==> src/rtl/reset_sequencer.sv <==
// reset_sequencer: central reset controller downstream of the reset synchronizer.
// Holds all reset domains for HOLD_CYCLES after system reset or a software /
// watchdog request, then releases NUM_STAGES domains in order (bit 0 first)
// spaced STAGE_GAP cycles apart, and records the cause of the last reset.
//
// Optional feature (macro RESET_SEQ_ACK_EN): stage k>=1 additionally waits for
// StageAck[k-1], and Ready additionally waits for StageAck[NUM_STAGES-1].
//
// Ports:
//   Clock        in   system clock
//   Reset        in   asynchronous active-low reset (synchronized system reset)
//   SwResetReq   in   software reset request, level-sampled
//   WdtResetReq  in   watchdog reset request, level-sampled (wins over software)
//   StageAck     in   per-stage out-of-reset acknowledge (ack build only)
//   StageRst_n   out  staged active-low resets, registered
//   Ready        out  all stages released and sequencer in RUN, registered
//   ResetCause   out  00 external, 01 software, 10 watchdog, registered
module reset_sequencer #(
    parameter int unsigned NUM_STAGES  = 3,
    parameter int unsigned HOLD_CYCLES = 16,
    parameter int unsigned STAGE_GAP   = 4,
    parameter int unsigned CNT_W       = 8
) (
    input  logic                  Clock,
    input  logic                  Reset,
    input  logic                  SwResetReq,
    input  logic                  WdtResetReq,
    input  logic [NUM_STAGES-1:0] StageAck,
    output logic [NUM_STAGES-1:0] StageRst_n,
    output logic                  Ready,
    output logic [1:0]            ResetCause
);

    localparam int unsigned IDX_W = (NUM_STAGES > 1) ? $clog2(NUM_STAGES) : 1;

    localparam logic [CNT_W-1:0] HOLD_LAST = CNT_W'(HOLD_CYCLES - 1);
    localparam logic [CNT_W-1:0] GAP_LAST  = CNT_W'(STAGE_GAP - 1);
    localparam logic [IDX_W-1:0] LAST_IDX  = IDX_W'(NUM_STAGES - 1);

    localparam logic [1:0] CAUSE_EXT = 2'b00;
    localparam logic [1:0] CAUSE_SW  = 2'b01;
    localparam logic [1:0] CAUSE_WDT = 2'b10;

    typedef enum logic [1:0] {
        ST_HOLD    = 2'd0,
        ST_RELEASE = 2'd1,
        ST_ACKWAIT = 2'd2,
        ST_RUN     = 2'd3
    } state_t;

`ifdef RESET_SEQ_ACK_EN
    localparam bit ACK_MODE = 1'b1;
`else
    localparam bit ACK_MODE = 1'b0;
`endif

    // After the last stage is released: straight to RUN, or wait for the final ack.
    localparam state_t DONE_ST = ACK_MODE ? ST_ACKWAIT : ST_RUN;

    state_t                  state, state_nxt;
    logic [CNT_W-1:0]        cnt, cnt_nxt;
    logic [IDX_W-1:0]        idx, idx_nxt;
    logic [NUM_STAGES-1:0]   stage_rst_n_nxt;
    logic                    ready_nxt;
    logic [1:0]              cause_nxt;

    logic                    gap_ack_c;
    logic                    last_ack_c;

    // Acknowledge qualifiers; constant-true when the ack feature is compiled out.
`ifdef RESET_SEQ_ACK_EN
    logic [IDX_W-1:0] prev_idx_c;
    assign prev_idx_c = idx - IDX_W'(1);
    assign gap_ack_c  = StageAck[prev_idx_c];
    assign last_ack_c = StageAck[NUM_STAGES-1];
`else
    logic unused_stage_ack;
    assign unused_stage_ack = ^StageAck;
    assign gap_ack_c  = 1'b1;
    assign last_ack_c = 1'b1;
`endif

    // State and registered outputs.
    always_ff @(posedge Clock or negedge Reset) begin
        if (!Reset) begin
            state      <= ST_HOLD;
            cnt        <= '0;
            idx        <= '0;
            StageRst_n <= '0;
            Ready      <= 1'b0;
            ResetCause <= CAUSE_EXT;
        end else begin
            state      <= state_nxt;
            cnt        <= cnt_nxt;
            idx        <= idx_nxt;
            StageRst_n <= stage_rst_n_nxt;
            Ready      <= ready_nxt;
            ResetCause <= cause_nxt;
        end
    end

    // Next-state and next-output logic; requests override every state.
    always_comb begin
        state_nxt       = state;
        cnt_nxt         = cnt;
        idx_nxt         = idx;
        stage_rst_n_nxt = StageRst_n;
        ready_nxt       = Ready;
        cause_nxt       = ResetCause;

        if (WdtResetReq || SwResetReq) begin
            state_nxt       = ST_HOLD;
            cnt_nxt         = '0;
            idx_nxt         = '0;
            stage_rst_n_nxt = '0;
            ready_nxt       = 1'b0;
            cause_nxt       = WdtResetReq ? CAUSE_WDT : CAUSE_SW;
        end else begin
            unique case (state)
                ST_HOLD: begin
                    stage_rst_n_nxt = '0;
                    if (cnt == HOLD_LAST) begin
                        cnt_nxt            = '0;
                        stage_rst_n_nxt[0] = 1'b1;
                        if (NUM_STAGES == 1) begin
                            state_nxt = DONE_ST;
                            ready_nxt = !ACK_MODE;
                        end else begin
                            state_nxt = ST_RELEASE;
                            idx_nxt   = IDX_W'(1);
                        end
                    end else begin
                        cnt_nxt = cnt + CNT_W'(1);
                    end
                end

                ST_RELEASE: begin
                    if (cnt == GAP_LAST) begin
                        // Gap expired: release only with the previous stage's ack,
                        // otherwise park the counter at its terminal value.
                        if (gap_ack_c) begin
                            stage_rst_n_nxt[idx] = 1'b1;
                            cnt_nxt              = '0;
                            if (idx == LAST_IDX) begin
                                state_nxt = DONE_ST;
                                ready_nxt = !ACK_MODE;
                            end else begin
                                idx_nxt = idx + IDX_W'(1);
                            end
                        end
                    end else begin
                        cnt_nxt = cnt + CNT_W'(1);
                    end
                end

                ST_ACKWAIT: begin
                    if (last_ack_c) begin
                        state_nxt = ST_RUN;
                        ready_nxt = 1'b1;
                    end
                end

                ST_RUN: begin
                    stage_rst_n_nxt = '1;
                    ready_nxt       = 1'b1;
                end

                default: begin
                    state_nxt = ST_HOLD;
                    cnt_nxt   = '0;
                    idx_nxt   = '0;
                end
            endcase
        end
    end

endmodule

==> config.mk <==
export PLATFORM = asap7
export DESIGN_NAME = reset_sequencer
export DESIGN_NICKNAME = d
export VERILOG_FILES = /design/src/rtl/reset_sequencer.sv
export SDC_FILE = /design/constraint.sdc
export NUM_CORES = 1
export LEC_CHECK = 0
export ABC_AREA = 0
export BUFFER_PORTS_ARGS = -buffer_cell BUFx4_ASAP7_75t_R
export CAP_MARGIN = 20
export CORE_ASPECT_RATIO = 0.5
export CORE_MARGIN = 2
export CORE_UTILIZATION = 40
export CORNER = BC
export CTS_BUF_LIST = BUFx4_ASAP7_75t_R
export DETAILED_ROUTE_END_ITERATION = 10
export HOLD_SLACK_MARGIN = 8.0
export PLACE_DENSITY_LB_ADDON = 0.08
export SYNTH_ARGS = -nofsm -noshare
export SYNTH_HDL_FRONTEND = slang
export SYNTH_SLANG_ARGS = --single-unit
==> constraint.sdc <==
# times in ps, capacitances in fF
create_clock -name Clock -period 190 [get_ports Clock]
set_input_delay 28.5 -clock Clock [delete_from_list [all_inputs] [get_ports Clock]]
set_output_delay 28.5 -clock Clock [all_outputs]
set_load 1 [all_outputs]
# Yosys cells after proc, flatten, opt, wreduce, memory -nomap -nowiden
# Index checks and enable logic that the tools add are counted.
[word_totals]
wordCells = 57
output_inout_bits = 6
reg_bits = 18
in_bits = 7
[classes]
magnitude_cmp = 2
n_eq_ne = 10
n_addsub = 2
muxes = 24
bitwise = 1
reduce_logical = 12
[ops]
columns = ["operator", "count"]
rows = [
  ["$mux 8", 3],
  ["$mux 2", 8],
  ["$pmux 8 s2", 1],
  ["$ne 3x3->1 const B", 4],
  ["$pmux 3 s3", 1],
  ["$add 8x1->8 const B", 1],
  ["$eq 8x2->1 const B", 1],
  ["$eq 8x4->1 const B", 1],
  ["$reduce_and 4->1", 2],
  ["$reduce_bool 4->1", 2],
  ["$eq 2x2->1 const B", 3],
  ["$mux 3", 2],
  ["$pmux 2 s3", 1],
  ["$reduce_bool 3->1", 2],
  ["$mux 1", 5],
  ["$pmux 2 s2", 1],
  ["$lt 2x3->1 const B", 1],
  ["$or 3x3->3", 1],
  ["$reduce_and 3->1", 1],
  ["$add 2x1->2 const B", 1],
  ["$demux 1 s2", 1],
  ["$eq 2x1->1 const B", 1],
  ["$ge 2x1->1 const B", 1],
  ["$logic_not 2->1", 1],
  ["other kinds (5)", 5],
]

# Longest topological paths before layout
# Gate-level depths: netlist of run 1.
[depth]
word_depth = 8
mapped_depth = 6
mapped_depth_nobuf = 5

# Least setup slack after synthesis of run 1
# No wires, ideal clock.
[synth_path]
path_type = "flip-flop to flip-flop"
startpoint = "register state[1]"
endpoint = "register cnt[7]"
stages_incl_launch_ff = 7
path_buffers = 1
period_less_slack_ps = 196.3
setup_ps = 14.6
arrival_time_ps = 181.7
required_ps = 175.4
slack_ps = -6.3
cell_sequence = "DFFASRHQNx1 -> BUFx6f -> INVx3 -> OR5x1 -> OR4x1 -> XOR2x2 -> AND2x4"
[synth_between]
elab_chain_len = 3
elab_cells_between_ends = 5
cone_classes = "1 x eq/ne; 2 x mux; 2 x reduce/logical"
[synth_lines]
columns = ["element", "line", "rtl"]
rows = [
  ["from (decl)", "60", "state_t state, state_nxt;"],
  ["from (signal assigned)", "93", "state <= state_nxt;"],
  ["$eq 2x1->1 or $logic_not 2->1 (tied branches)", "119", "unique case (state)"],
  ["$pmux 8 s2", "119", ""],
  ["$mux 8", "111", "if (WdtResetReq || SwResetReq) begin"],
  ["to (signal assigned)", "94", "cnt <= cnt_nxt;"],
  ["to (decl)", "61", "logic [CNT_W-1:0] cnt, cnt_nxt;"],
]
# Several ways; a longest one is shown, not always the timed one.
# A chain may end at the register's enable or synchronous reset.

# Worst setup path after layout of run 1
[layout_path]
startpoint = "register cnt[5]"
endpoint = "register Ready"
[layout_between]
elab_chain_len = 3
[layout_lines]
columns = ["element", "line", "rtl"]
rows = [
  ["$eq 8x2->1", "138", "if (cnt == GAP_LAST) begin"],
  ["$ne 3x3->1 (no line)", "-", ""],
  ["$reduce_and 3->1 (no line)", "-", ""],
  ["to (signal assigned)", "97", "Ready <= ready_nxt;"],
  ["to (decl)", "30", "output logic Ready,"],
]
# No other way between the ends.

==> metrics, run 1 <==
Critical Path Source Type=register; slowest CP cell=DFFASRHQNx1; CP endpoint kind=register; post-synthesis sequential area ratio=0.472; DR vias/cell=5.99; routed len/inst=1.54 um; Starting DRT DRC Count=27; Synth async-reset ratio=1.00; DP HPWL=191 um; CTS tree=built; final max-slew violation count=0; # Post-CTS Setup Buffers=0; M3 GRT Util=0.0606; Post-Synthesis Cells=99; Reg area=6.82 um2; M4 Routed Length=12 um; Tcrit/Tclk final=0.957; MaxCap Viol Count=0; Area growth syn-to-layout=24.7%; Reg2Reg Depth=6; grt peak-use layer=M2; critical path arrival=208 ps; Initial Utilization=0.424; Leak=9.06 nW; # H-tree levels=1; CP peak stage delay=52 ps; worst path bufs/invs=1; area of the multi-input gates=6.53 um2; clock sink count=18; Synth Flop Type=DFFASRHQNx1; Hold Path Stages=3; proportion of layout cells with a drive suffix above 1=0.307; GR Layer Usage M4=0.0122; CTS Buf Count=3; DRT Pass-1 Iters=2; worst hold start=SwResetReq; clock buffer depth=2; final setup violation count=0; GR Util All Layers=0.0332; cell family with most CP delay=simple AND/OR/NAND/NOR gates; Distinct cells, synth=30; number of global-route vias before repair=905; Critical Path RT=216 ps; Ys Warns=1; fin crit period=182 ps; Reg2Reg Launch Point=cnt[5]; post-synth top area share=0.472; total negative setup slack=0 ps; crit-path cells=AND4x1, BUFx3, NAND3x1, OR4x1, AOI21x1, AO21x1; Die ar.=103 um2; CTS clk-pin slew, worst paths=16 ps; Final nets=145; RSZ-0062 raised after global routing=no; Hold/Removal Path Class=primary input to register; overall power=0.195 mW; drt drc=0; pwr dens=10,800 nW/um2; Final GP Congestion=0.540; syn avg cell area=0.146 um2; CORE AREA=34.1 um2; largest net degree at the start of global routing=19; synth cell count leaders=18 x DFFASRHQNx1, 14 x INVx1, 8 x AO21x1, 8 x OR3x1; most numerous cell in the Yosys netlist=DFFASRHQNx1; clock latency on the worst-skew pair=39 ps; clk_skew=2.07 ps; register bit total from synthesis=18; DIE WIDTH=12.5 um; global-route wire length before repair=423 um; Reg2Reg Capture Point=Ready; fmax=5.50 GHz; Port Buffers=9; Layout Utilization=0.528; Top Ports=13; routed vias=1,001; dpl ws=12.2 ps; total routed wirelength=258 um; Slew @ Worst Pin=62.1 ps; row count=15; M3 WL=118 um; area leader, netlist=DFFASRHQNx1; Final ANT Viol Nets=0; M2 usage=0.0698; M2 WL=111 um; clock root buffer=BUFx4; status=completed; post-layout worst setup margin=8.10 ps; Fillers=190; # diodes=0; WHS Endpoint=ResetCause[0]; Hold Fails Final Rpt=0; GRT Residual Overflow=0; R2R Setup Slk=8 ps; type of the worst setup path=register to register; die height=8.25 um; Synth Cell Area=14.4 um2; Max VDD drop=2.63 mV; top cells by area, synth=DFFASRHQNx1 47%, AO21x1 4.8%, OR3x1 4.8%; Crit Path Max Fanout=4; Slew headroom=0.806
==> cell families after synthesis <==
family | count (synthesis) | synth area share
compound gates | 24 | 0.201
xor+xnor | 1 | 0.0111
buf+inv | 19 | 0.0727
flops | 18 | 0.472
other cells | 1 | 0.00303
simple gates | 36 | 0.240
==> layout by cell type, fill, tap and decap left out, drive strengths merged <==
| master | netlist | routed |
|---|---|---|
| OAI22 | 1 | 1 |
| OAI21 | 1 | 1 |
| DFFASRHQN | 18 | 18 |
| AO31 | 1 | 1 |
| XOR2 | 1 | 1 |
| AO221 | 1 | 1 |
| BUF | 4 | 24 |
| AND3 | 4 | 4 |
| NOR2 | 4 | 4 |
| OR3 | 8 | 8 |
| AOI221 | 2 | 2 |
| OR4 | 2 | 2 |
| NAND3 | 1 | 1 |
| AOI21 | 2 | 2 |
| AO21 | 8 | 8 |
| TIEHI | 1 | 18 |
| AOI211 | 1 | 1 |
| NAND2 | 5 | 5 |
| NOR3 | 1 | 1 |
| AND2 | 5 | 5 |
| INV | 15 | 16 |
| AND5 | 1 | 1 |
| OR5 | 1 | 1 |
| OA211 | 2 | 2 |
| OR2 | 2 | 2 |
| AND4 | 2 | 2 |
| OA21 | 5 | 5 |
==> layout make-up <==
type	count	area share
clock inverter	1	0.00324
tie	18	0.0437
tap	30	0.0485
clock buffer	3	0.0170
inverter	15	0.0396
sequential	18	0.379
timing repair buffer	21	0.107
multi-input combinational	61	0.362
==> state kept, by name, indices dropped and copies added (netlist names) <==
signal	cells
cnt	8
StageRst_n	3
ResetCause	2
idx	2
state	2
Ready	1
==> what timing repair did <==
| item | 4_1_cts | 5_1_grt |
|---|---|---|
| hold buffers | 3 | 0 |
| gates resized for setup | 0 | 0 |
| hold endpoints to repair | 20 | 0 |
==> worst max path at each step <==
stage                     cells past startpoint  startpoint      to  slack, ps
after global routing                          6      cnt[5]   Ready          5
final                                         6      cnt[5]   Ready          8
after floorplan                               6    state[1]  cnt[7]       -0.8
after CTS                                     6      cnt[5]   Ready         10
after detailed placement                      6      cnt[5]   Ready         12
after global placement                        6      cnt[5]   Ready         14
==> stage by stage <==
stage                     std cells  hold WS (ps)  area, um2
final                           167          8.73       18.0
after global routing            167          8.26       18.0
after CTS                       167          8.26       18.0
after detailed placement        160          37.6       17.4
after global placement          160          37.7       17.4
after floorplan                 116          11.6       15.2
==> power breakdown <==
| part | total (mW) | switching [mW] | internal [mW] | leakage [nW] |
|---|---|---|---|---|
| Sequential | 0.0856 | 0.00153 | 0.0841 | 1.84 |
| Combinational | 0.0229 | 0.0138 | 0.00905 | 6.97 |
| Clock | 0.0865 | 0.0469 | 0.0397 | 0.261 |
| Total | 0.195 | 0.0622 | 0.133 | 9.06 |
==> routing by layer <==
layer	vias up	share of wire
M1	397	-
M2	563	0.43
M3	29	0.46
M4	12	0.047
M5	0	0.062
M6	0	0
M7	-	0
==> worst register-to-register path: stages (launching register included) <==
cell and delay (ps):
DFFASRHQNx1 52, AND4x1 29, BUFx3 18, NAND3x1 13, OR4x1 31, AOI21x1 12, AO21x1 14
No activity file was read; power rests on OpenSTA's default activity.
==> run 2: changes to the inputs <==
- CELL_PAD_IN_SITES_DETAIL_PLACEMENT: not set -> 1
- CELL_PAD_IN_SITES_GLOBAL_PLACEMENT: not set -> 2
- CORE_UTILIZATION: 40 -> 36
==> run 2 against run 1 <==
First-iteration DRC count up 44%. Sequential cell count is the same. Sequential share of layout area shrank 0.63 points. Design area is 1.7% higher. Highest routed layer unchanged. Via count is 4.3% higher. Hold slack improved by 4.9 ps. Largest power group unchanged. Largest cell class unchanged.
==> metrics, run 2 (synthesis results as in run 1) <==
status=completed; Hold/Removal Path Class=primary input to register; fmax=5.47 GHz (-0.58%); Resize count post-CTS=0 (unchanged); GR Util All Layers=0.0341 (+0.000981); Starting DRT DRC Count=39 (+44%); RSZ-0062 raised after global routing=no; DRT Pass-1 Iters=3 (+1); proportion of layout cells with a drive suffix above 1=0.321 (+0.0149); Critical Path RT=216 ps (about the same); final setup violation count=0 (unchanged); Final ANT Viol Nets=0 (unchanged); number of global-route vias before repair=1,002 (+11%); max reg flops=8 (unchanged); pwr dens=10,800 nW/um2 (-0.43%); Crit Path Max Fanout=4 (unchanged); # diodes=0 (unchanged); DP HPWL=203 um (+6.3%); row count=16 (+1); Tcrit/Tclk final=0.963 (+0.00559); clock sink count=18 (unchanged); Top Ports=13 (unchanged); Slew headroom=0.793 (-0.0132); Final GP Congestion=0.528 (-2.1%); clock root buffer=BUFx4; largest net degree at the start of global routing=19 (unchanged); fin crit period=183 ps (+1.06 ps); clk_skew=2.30 ps (+0.224 ps); final max-slew violation count=0 (unchanged); worst hold slack=13.6 ps (+4.90 ps); Leak=9.47 nW (+4.5%); # Post-CTS Setup Buffers=0 (unchanged); # H-tree levels=1 (unchanged); die height=8.48 um (+2.8%); routed vias=1,044 (+4.3%); CTS Buf Count=3 (unchanged); type of the worst setup path=register to register; CTS clk-pin slew, worst paths=17 ps (about the same); drt drc=0 (unchanged); clock buffer depth=2 (unchanged); most frequent cells in the layout=18 x DFFASRHQNx1, 18 x TIEHIx1, 14 x INVx1, 12 x BUFx4, 11 x BUFx3; Port Buffers=9 (unchanged); CORE AREA=38.3 um2 (+12%); Hold Fails Final Rpt=0 (unchanged); crit-path cells=AND4x1, AND3x1, AO221x1, AND4x1, AO21x1; Critical Path Source Type=register; GRT Residual Overflow=0 (unchanged); Reg with most FFs=cnt; Max VDD drop=3.06 mV (+16%); CP peak stage delay=45 ps (-6 ps); DR vias/cell=6.07 (+1.3%); DIE WIDTH=13.0 um (+3.7%); biggest regs=cnt (8), StageRst_n (3); MaxCap Viol Count=0 (unchanged); Area growth syn-to-layout=26.8%; Die ar.=110 um2 (+6.6%); Slew @ Worst Pin=66.4 ps (+4.23 ps); clock latency on the worst-skew pair=39 ps (about the same); Worst path most repeated cell=AND4x1; Final nets=148 (+2.1%); routed len/inst=1.65 um (+6.5%); slowest CP cell=DFFASRHQNx1; CP endpoint kind=register; Initial Utilization=0.378 (-0.0458); critical path arrival=209 ps (about the same); CTS tree=built; total routed wirelength=283 um (+9.7%); total negative setup slack=0 ps (unchanged); global-route wire length before repair=465 um (+9.9%)
run 2: worst paths after layout:
kind                            startpoint            end  slack [ps]  depth (start not counted)
worst min register to register       Ready          Ready          48                          2
min in group asynchronous            Reset         cnt[6]          21                          3
worst max register to register      cnt[5]         idx[0]           7                          5
worst max-delay path                cnt[5]         idx[0]           7                          5
worst min-delay path            SwResetReq  ResetCause[1]          14                          3
max in group asynchronous            Reset         idx[1]         154                          3
run 2: layout make-up:
type | instances | area [um2]
tie cells | 18 | 0.787
clock buffers | 3 | 0.306
well taps | 32 | 0.933
multi-input cells | 61 | 6.53
clock inverters | 1 | 0.0583
fillers | 259 | 19.9
repair buffers | 24 | 2.17
inverters | 15 | 0.714
flip-flops and latches | 18 | 6.82
run 2: repair_timing:
action / CTS / global route
hold buffers: 4 / 0
hold endpoints to repair: 20 / 0
endpoints found under the setup margin: 0 / 0
run 2: critical path, delay by kind of cell, from the launching register on:
family / cells / cell delay [ps]
AND/OR/NAND/NOR: 3 / 86
flip-flops: 1 / 45
AO/OA/AOI/OAI: 2 / 38
run 2: where the power goes:
| group | total [mW] | switching (mW) | internal [mW] |
|---|---|---|---|
| sequential | 0.0857 | 0.00166 | 0.0840 |
| clock | 0.0882 | 0.0485 | 0.0397 |
| combinational | 0.0235 | 0.0140 | 0.00949 |
| total | 0.197 | 0.0642 | 0.133 |
run 2: per-layer routing:
layer / global-route usage / share of wire / routed length, um / vias up
M3: 0.0607 / 0.44 / 124 / 33
M2: 0.0756 / 0.44 / 125 / 600
M1: - / - / - / 403
M5: 0.00783 / 0.025 / 7 / 0
M4: 0.0229 / 0.088 / 25 / 8
M6: 0 / 0 / 0 / 0
M7: 0 / 0 / 0 / -
run 2: through the flow:
step | setup WS (ps) | power (mW) | utilization | cell area [um2] | instances
global route | 1.55 | 0.205 | 0.479 | 18.3 | 172
CTS | 6.17 | 0.199 | 0.479 | 18.3 | 172
global placement | 10.7 | 0.110 | 0.462 | 17.7 | 164
finish | 7.04 | 0.197 | 0.479 | 18.3 | 172
detailed placement | 9.91 | 0.110 | 0.462 | 17.7 | 164
floorplan | -0.768 | 0.102 | - | 15.2 | 116
